**config.mk**
```make
export PLATFORM = ihp-sg13g2
export DESIGN_NAME = airlock_dock_controller_flat
export DESIGN_NICKNAME = d
export VERILOG_FILES = /design/src/rtl/airlock_dock_controller_if.sv /design/src/rtl/airlock_dock_controller.sv /design/src/flat_wrapper.sv
export SDC_FILE = /design/constraint.sdc
export NUM_CORES = 1
export LEC_CHECK = 0
export BUFFER_PORTS_ARGS = -buffer_cell sg13g2_buf_2
export CORE_AREA = 17 17 80 83
export CTS_CLUSTER_DIAMETER = 200
export DETAILED_ROUTE_END_ITERATION = 10
export DIE_AREA = 0 0 97 100
export PLACE_DENSITY = 0.65
export RECOVER_POWER = 25
export SKIP_CTS_REPAIR_TIMING = 1
export SYNTH_ARGS = -nofsm -noshare
export SYNTH_HDL_FRONTEND = slang
export SYNTH_SLANG_ARGS = --single-unit
```
**constraint.sdc**
```tcl
create_clock -name clock -period 1 [get_ports clock]
set_input_delay 0.15 -clock clock [delete_from_list [all_inputs] [get_ports clock]]
set_output_delay 0.15 -clock clock [all_outputs]
set_load 0.02 [all_outputs]
```
**src/rtl/airlock_dock_controller_if.sv**
```systemverilog
// Dock request / status bundle between the request logic and the airlock controller.
interface airlock_dock_controller_if #(
    parameter int unsigned CNT_W = 3
) ();
    logic             arriving;
    logic             departing;
    logic [CNT_W-1:0] shipCount;
    logic             full;
    logic             empty;
    logic             outerDoor;
    logic             innerDoor;
    logic             busy;
    logic             reject;

    // Request side: raises arriving/departing, watches the status.
    modport master (
        output arriving,
        output departing,
        input  shipCount,
        input  full,
        input  empty,
        input  outerDoor,
        input  innerDoor,
        input  busy,
        input  reject
    );

    // Controller side.
    modport slave (
        input  arriving,
        input  departing,
        output shipCount,
        output full,
        output empty,
        output outerDoor,
        output innerDoor,
        output busy,
        output reject
    );
endinterface

```
**src/rtl/airlock_dock_controller.sv**
```systemverilog
// Multi-ship docking interlock: sequences a two-door airlock through timed
// pressure phases, tracks the docked ship count and flags refused requests.
module airlock_dock_controller #(
    parameter int unsigned CAPACITY     = 4,
    parameter int unsigned CNT_W        = 3,
    parameter int unsigned PRESS_CYCLES = 8,
    parameter int unsigned DOOR_CYCLES  = 5
) (
    input logic                       clock,
    input logic                       reset,
    airlock_dock_controller_if.slave  dock
);
    localparam int unsigned MAX_CYC = (PRESS_CYCLES > DOOR_CYCLES) ? PRESS_CYCLES : DOOR_CYCLES;
    localparam int unsigned TW      = $clog2(MAX_CYC + 1);

    localparam logic [TW-1:0]    PRESS_LOAD = TW'(PRESS_CYCLES - 1);
    localparam logic [TW-1:0]    DOOR_LOAD  = TW'(DOOR_CYCLES - 1);
    localparam logic [CNT_W-1:0] CAP_VAL    = CNT_W'(CAPACITY);

    localparam logic [2:0] IDLE       = 3'd0;
    localparam logic [2:0] DEPRESS    = 3'd1;
    localparam logic [2:0] OUTER_OPEN = 3'd2;
    localparam logic [2:0] REPRESS    = 3'd3;
    localparam logic [2:0] INNER_OPEN = 3'd4;

    // dir_q: 0 = arrival in progress, 1 = departure in progress
    logic [2:0]       state_q, state_d;
    logic [TW-1:0]    timer_q, timer_d;
    logic             dir_q, dir_d;
    logic [CNT_W-1:0] count_q, count_d;
    logic             reject_q, reject_d;

    logic full_w, empty_w, any_req, phase_done;

    assign full_w     = (count_q == CAP_VAL);
    assign empty_w    = (count_q == '0);
    assign any_req    = dock.arriving | dock.departing;
    assign phase_done = (timer_q == '0);

    // Next-state: request acceptance in IDLE, timed phase stepping otherwise.
    always_comb begin
        state_d  = state_q;
        timer_d  = timer_q;
        dir_d    = dir_q;
        count_d  = count_q;
        reject_d = 1'b0;
        unique case (state_q)
            IDLE: begin
                if (dock.departing && !empty_w) begin
                    // departure wins; a simultaneous arrival is refused
                    state_d  = INNER_OPEN;
                    timer_d  = DOOR_LOAD;
                    dir_d    = 1'b1;
                    reject_d = dock.arriving;
                end else if (dock.arriving && !full_w) begin
                    state_d = DEPRESS;
                    timer_d = PRESS_LOAD;
                    dir_d   = 1'b0;
                end else begin
                    reject_d = any_req;
                end
            end
            DEPRESS: begin
                reject_d = any_req;
                if (phase_done) begin
                    state_d = OUTER_OPEN;
                    timer_d = DOOR_LOAD;
                end else begin
                    timer_d = timer_q - 1'b1;
                end
            end
            OUTER_OPEN: begin
                reject_d = any_req;
                if (phase_done) begin
                    state_d = REPRESS;
                    timer_d = PRESS_LOAD;
                    // departing ship has left through the outer door
                    if (dir_q) begin
                        count_d = count_q - 1'b1;
                    end
                end else begin
                    timer_d = timer_q - 1'b1;
                end
            end
            REPRESS: begin
                reject_d = any_req;
                if (phase_done) begin
                    if (dir_q) begin
                        state_d = IDLE;
                        timer_d = '0;
                    end else begin
                        state_d = INNER_OPEN;
                        timer_d = DOOR_LOAD;
                    end
                end else begin
                    timer_d = timer_q - 1'b1;
                end
            end
            INNER_OPEN: begin
                reject_d = any_req;
                if (phase_done) begin
                    if (dir_q) begin
                        state_d = DEPRESS;
                        timer_d = PRESS_LOAD;
                    end else begin
                        // arriving ship is now inside the station
                        state_d = IDLE;
                        timer_d = '0;
                        count_d = count_q + 1'b1;
                    end
                end else begin
                    timer_d = timer_q - 1'b1;
                end
            end
            default: begin
                state_d = IDLE;
                timer_d = '0;
            end
        endcase
    end

    // State registers with synchronous reset; reset discards any transfer in flight.
    always_ff @(posedge clock) begin
        if (reset) begin
            state_q  <= IDLE;
            timer_q  <= '0;
            dir_q    <= 1'b0;
            count_q  <= '0;
            reject_q <= 1'b0;
        end else begin
            state_q  <= state_d;
            timer_q  <= timer_d;
            dir_q    <= dir_d;
            count_q  <= count_d;
            reject_q <= reject_d;
        end
    end

    // Outputs decoded from registered state only.
    assign dock.shipCount = count_q;
    assign dock.full      = full_w;
    assign dock.empty     = empty_w;
    assign dock.outerDoor = (state_q == OUTER_OPEN);
    assign dock.innerDoor = (state_q == INNER_OPEN);
    assign dock.busy      = (state_q != IDLE);
    assign dock.reject    = reject_q;
endmodule

```
**src/flat_wrapper.sv**
```systemverilog
// flat-port wrapper written by rule: the top's interface ports become plain ports
module airlock_dock_controller_flat 
#(
    parameter int unsigned CAPACITY     = 4,
    parameter int unsigned CNT_W        = 3,
    parameter int unsigned PRESS_CYCLES = 8,
    parameter int unsigned DOOR_CYCLES  = 5
)
  (clock, reset, dock_arriving, dock_departing, dock_shipCount, dock_full, dock_empty, dock_outerDoor, dock_innerDoor, dock_busy, dock_reject);
  airlock_dock_controller_if #(.CNT_W(CNT_W)) dock_i ();
  input logic clock;
  input logic reset;
  input wire logic [$bits(dock_i.arriving)-1:0] dock_arriving;
  input wire logic [$bits(dock_i.departing)-1:0] dock_departing;
  output wire logic [$bits(dock_i.shipCount)-1:0] dock_shipCount;
  output wire logic [$bits(dock_i.full)-1:0] dock_full;
  output wire logic [$bits(dock_i.empty)-1:0] dock_empty;
  output wire logic [$bits(dock_i.outerDoor)-1:0] dock_outerDoor;
  output wire logic [$bits(dock_i.innerDoor)-1:0] dock_innerDoor;
  output wire logic [$bits(dock_i.busy)-1:0] dock_busy;
  output wire logic [$bits(dock_i.reject)-1:0] dock_reject;
  assign dock_i.arriving = dock_arriving;
  assign dock_i.departing = dock_departing;
  assign dock_shipCount = dock_i.shipCount;
  assign dock_full = dock_i.full;
  assign dock_empty = dock_i.empty;
  assign dock_outerDoor = dock_i.outerDoor;
  assign dock_innerDoor = dock_i.innerDoor;
  assign dock_busy = dock_i.busy;
  assign dock_reject = dock_i.reject;
  airlock_dock_controller #(.CAPACITY(CAPACITY), .CNT_W(CNT_W), .PRESS_CYCLES(PRESS_CYCLES), .DOOR_CYCLES(DOOR_CYCLES)) u_core (.clock(clock), .reset(reset), .dock(dock_i));
endmodule
```
# == Yosys cells after proc, flatten, opt, wreduce, memory -nomap -nowiden ==
# Cells that the tools add are included.
# classes
addsub,3
eq_ne,12
muxes,28
n_bitwise,1
reduce_logical,14
# op_table
cell,n
2-to-1 mux 3 bit,13
2-to-1 mux 4 bit,6
case mux 4 bit (5 select lines),1
case mux 3 bit (5 select lines),1
inequality test 2 x 1 -> 1 bit (second input constant),5
AND reduction 5 bit,2
== test 3 x 2 -> 1 bit (second input constant),2
== test 3 bit (second input constant),2
zero test 3 bit,2
case mux 3 bit (2 select lines),1
2-to-1 mux 1 bit,5
zero test 4 bit,1
nonzero test 2 bit,2
OR reduction 4 bit,1
subtractor 4 x 1 -> 4 bit (second input constant),1
adder 3 x 1 -> 3 bit (second input constant),1
== test 3 x 1 -> 1 bit (second input constant),1
inequality test 3 x 1 -> 1 bit (second input constant),1
nonzero test 3 bit,1
subtractor 3 x 1 -> 3 bit (second input constant),1
logical AND 1 bit,2
zero test 1 bit,2
inequality test 2 bit (second input constant),1
case mux 1 bit (2 select lines),1
2 further kinds,2
# word_totals
register_bits,12
inputBits,4
out_inout_bits,9
wordCells,63

# == Logic depth before layout (Yosys ltp) ==
# logic_depth
depth_word,6
depth_mapped,6
ltp_nobuf,5

# == Least setup slack after synthesis ==
# OpenSTA, ideal clock, no wires.
# synth_path
path_kind,flip-flop to flip-flop
start,"register u_core.count_q[0], in the netlist u_core.dock.shipCount[0]"
end,register u_core.state_q[0]
setup_ps,122
arrival_ps,1118
t_required_ps,878
setup_slack_ps,-241
path_stages_with_launch,6
n_path_buf,0
period_less_slack_ps,1241
cell_sequence,dfrbpq_1 > nor3_1 > nor2b_2 > nand3b_1 > o21ai_1 > mux2_1
# synth_via
elab_chain_len,5
word_cells_on_any_way,10
classes_between,eq/ne: 2; mux: 2; reduce/logical: 6
# synth_rtl
item,line,rtl
start: declaration,airlock_dock_controller.sv:30,"logic [CNT_W-1:0] count_q, count_d;"
start signal: assignment,airlock_dock_controller.sv:134,count_q <= count_d;
zero test 3 bit *,airlock_dock_controller.sv:36,assign empty_w = (count_q == '0);
net dock_empty,flat_wrapper.sv:17,output wire logic [$bits(dock_i.empty)-1:0] dock_empty;
zero test 1 bit *,airlock_dock_controller.sv:49,if (dock.departing && !empty_w) begin
logical AND 1 bit *,airlock_dock_controller.sv:49,
inequality test 3 x 1 -> 1 bit (no source line) / 2-to-1 mux 3 bit (equally long branches),n/a,
AND reduction 5 bit (no source line) / case mux 3 bit (5 select lines) (equally long branches),n/a,
end signal: assignment,airlock_dock_controller.sv:131,state_q <= state_d;
end: declaration,airlock_dock_controller.sv:27,"logic [2:0] state_q, state_d;"
# The timed path passes the listed nets; every way through them passes the cells marked *.
# A chain may end at the register's enable or synchronous reset.

# == Worst setup path in the final report ==
# layout_path
start,register u_core.state_q[0]
end,"register u_core.count_q[1], in the netlist u_core.dock.shipCount[1]"
# layout_via
elab_chain_len,3
word_cells_on_any_way,9
classes_between,eq/ne: 6; mux: 1; reduce/logical: 2
# layout_rtl
item,line,rtl
== test 3 bit / == test 3 x 2 -> 1 bit (equally long branches),airlock_dock_controller.sv:47,unique case (state_q)
inequality test 2 bit (no source line) (tied with other cells),n/a,
AND reduction 5 bit (no source line),n/a,
# Parallel ways exist; a longest one is shown, timed or not.

==> results.ini <==
[status]
status=finished, violations left
violations=setup timing

[place]
portBuffers=12
placed_cell_area_sq_mm=0.00184
hpwl_microns=2480
place.gp.congestion=0.439

[synthesis]
post-synth-top-count-cell=o21ai_1
yosysSeqAreaShare=0.395
syn_inst=104
syn_area_sq_mm=0.00149
ys.flop_type=dfrbpq_1
yosys_warnings=1
synth_commonest_cells=o21ai_1, dfrbpq_1, nand2_1, inv_1, nor2_1
avgSynthCellArea_sq_um=14.3
ys_seq_elements=12
synth.area.top_cells=dfrbpq_1, o21ai_1, nand2_1
synth_top_cell_by_area=dfrbpq_1
ys_types=27
netlist.area_leader.share=0.395

[cells_and_area]
final_util=0.528
syn_to_final_growth_pct=34.0
final_cell_area_sq_mm=0.00199
multiInputGateArea_sq_um=820
fillCellCount=236
drive_gt1_frac=0.223
regArea_sq_um=601
finalNetCount=171
antenna_cells=0

[critical_path]
crit_start=u_core.state_q[0]
critical_path_class=reg -> reg
critPathCaptureType=flip-flop
critPathSlowestCell=dfrbpq_2
path_max_fanout=7
cpPeakStageDelay_ns=0.23
arrival_ns=1.11
r2r_start=u_core.state_q[0]
crit_required_ns=1.06
start_kind=flip-flop
worstPathCellList=nor2_2, buf_1, nand3_1, a221oi_1, xnor2_1, nor2_1

[sta]
finalCritPeriodShare=1.05
slew_headroom=0.931
drv_fanout=0
setup_viol_count_final=5
fin_hold_ws_ns=0.148
hold_viol_final=0
drv_slew=0
min_period_ns=1.05
fmaxAchievable_ghz=0.949
fin_skew_ns=0.0175
rsz0062_at_grt=yes
worstMarginPinSlew_ns=0.174
timing.final.ws_setup_ns=-0.0541

[floorplanning]
coreArea_sq_mm=0.00377
tap-cell-count=0
dieHeight_microns=100
dieArea_sq_mm=0.00970
ios=13
num_rows=16
initial_core_util=0.394
fp.dieW_microns=97

[global_route]
grt_overflow=0
grt_max_degree=9
grt_pass1_wl_microns=5080
antenna_found_initial=0
grt.total_usage=0.0485
grt_pass1_vias=883

[worst_hold_path]
hold_class=in -> reg
hold_path_startpoint=reset

[clock_network]
clockBufferDepth=2
ctsRootBufferMaster=buf_2
cts_num_sinks=12
clock_latency_ns=0.18
cts_tree=built
cts_made_buffers=3
cts-htree-levels=1
path_clk_slew_ns=0.08

[pwr]
p_leak_nw=117
switchingPower_uw=647
power_density_mw_per_mm2=954
seqPwrFrac=0.439
total_power_mw=1.90
p_int_mw=1.26
clock_power_share=0.093
peakVddDrop_mv=9.89
p_sw_frac=0.340
comb_power_share=0.468

[detailed_routing]
final_antenna_net_count=0
wl_per_cell_microns=19.9
dr.pass1.iters=4
drt-initial-drc-count=149
metal2_length_microns=1810
route.detailed.drc=0
route.vias.total=939
routed_wirelength_microns=3300
wl_metal3_microns=1330
metal4WireLength_microns=167
viasPerCell=5.66

[flow_run]
maxCapViolations=0

## final timing paths
kind	to	slack [ns]	cells past startpoint
hold / removal	u_core.timer_q[2]	0.15	2
setup reg to reg	u_core.dock.shipCount[1]	-0.05	6
setup / recovery	u_core.dock.shipCount[1]	-0.05	6
hold reg to reg	u_core.state_q[1]	0.33	1
## layout by cell type, fill, tap and decap left out, drive strengths merged
master	n
nand4	1
xnor2	4
nor4	1
a221oi	4
nor3	8
a22oi	2
and2	2
nor2b	2
nand3b	3
a21o	5
nand2	9
mux2	1
tiehi	12
nor2	9
nand2b	1
o21ai	13
dfrbpq	12
inv	8
buf	56
nand3	3
or2	3
a21oi	7
## critical path: cells and delay by family (launching register included)
kind,cells,cell delay [ns]
AND/OR/NAND/NOR,3,0.26
flip-flops,1,0.23
AO/OA/AOI/OAI,1,0.18
XOR/XNOR,1,0.13
buffers and inverters,1,0.12
## logic make-up after synthesis
family / Yosys count / share of synthesized area
DFF: 12 / 0.395
muxes: 1 / 0.0122
xor gates and xnor gates: 4 / 0.0390
AOI/OAI and AO/OA: 31 / 0.218
and+or+nand+nor: 42 / 0.261
other: 1 / 0.00488
buffers and inverters: 13 / 0.0695
## final cells by class
| type | count | area share |
|---|---|---|
| clock buffers | 4 | 0.0173 |
| inverters | 8 | 0.0218 |
| multi-input cells | 78 | 0.411 |
| flip-flops and latches | 12 | 0.301 |
| tie cells | 12 | 0.0437 |
| repair buffers | 52 | 0.205 |
## power by group through the flow
| stage | Sequential [mW] | Clock (mW) | Combinational, mW |
|---|---|---|---|
| global placement | 0.837 | 0 | 0.757 |
| detailed placement | 0.839 | 0 | 0.766 |
| global route | 0.840 | 0.205 | 0.980 |
| CTS | 0.824 | 0.186 | 0.775 |
| floorplan | 0.834 | 0 | 0.487 |
| finish | 0.834 | 0.177 | 0.891 |
## sequential cells by signal (all words and copies together) (netlist names)
| name | count |
|---|---|
| u_core.timer_q | 4 |
| u_core.dock.shipCount | 3 |
| u_core.dir_q | 1 |
| u_core.dock.reject | 1 |
| u_core.state_q | 3 |
## routing by layer
metal	share of wire	GRT usage
Metal3	0.40	0.0687
Metal4	0.051	0
Metal2	0.55	0.135
Metal5	0	0
## per-stage QoR
step	setup WS, ns	std cells	setup TNS (ns)
2_1_floorplan	-0.0413	115	-0.0413
3_5_place_dp	-0.00959	151	-0.0177
5_1_grt	-0.115	166	-0.615
6_report	-0.0541	166	-0.0880
3_3_place_gp	0.0303	151	0
4_1_cts	-0.0651	155	-0.175
Power figures use the tool's default switching activity.
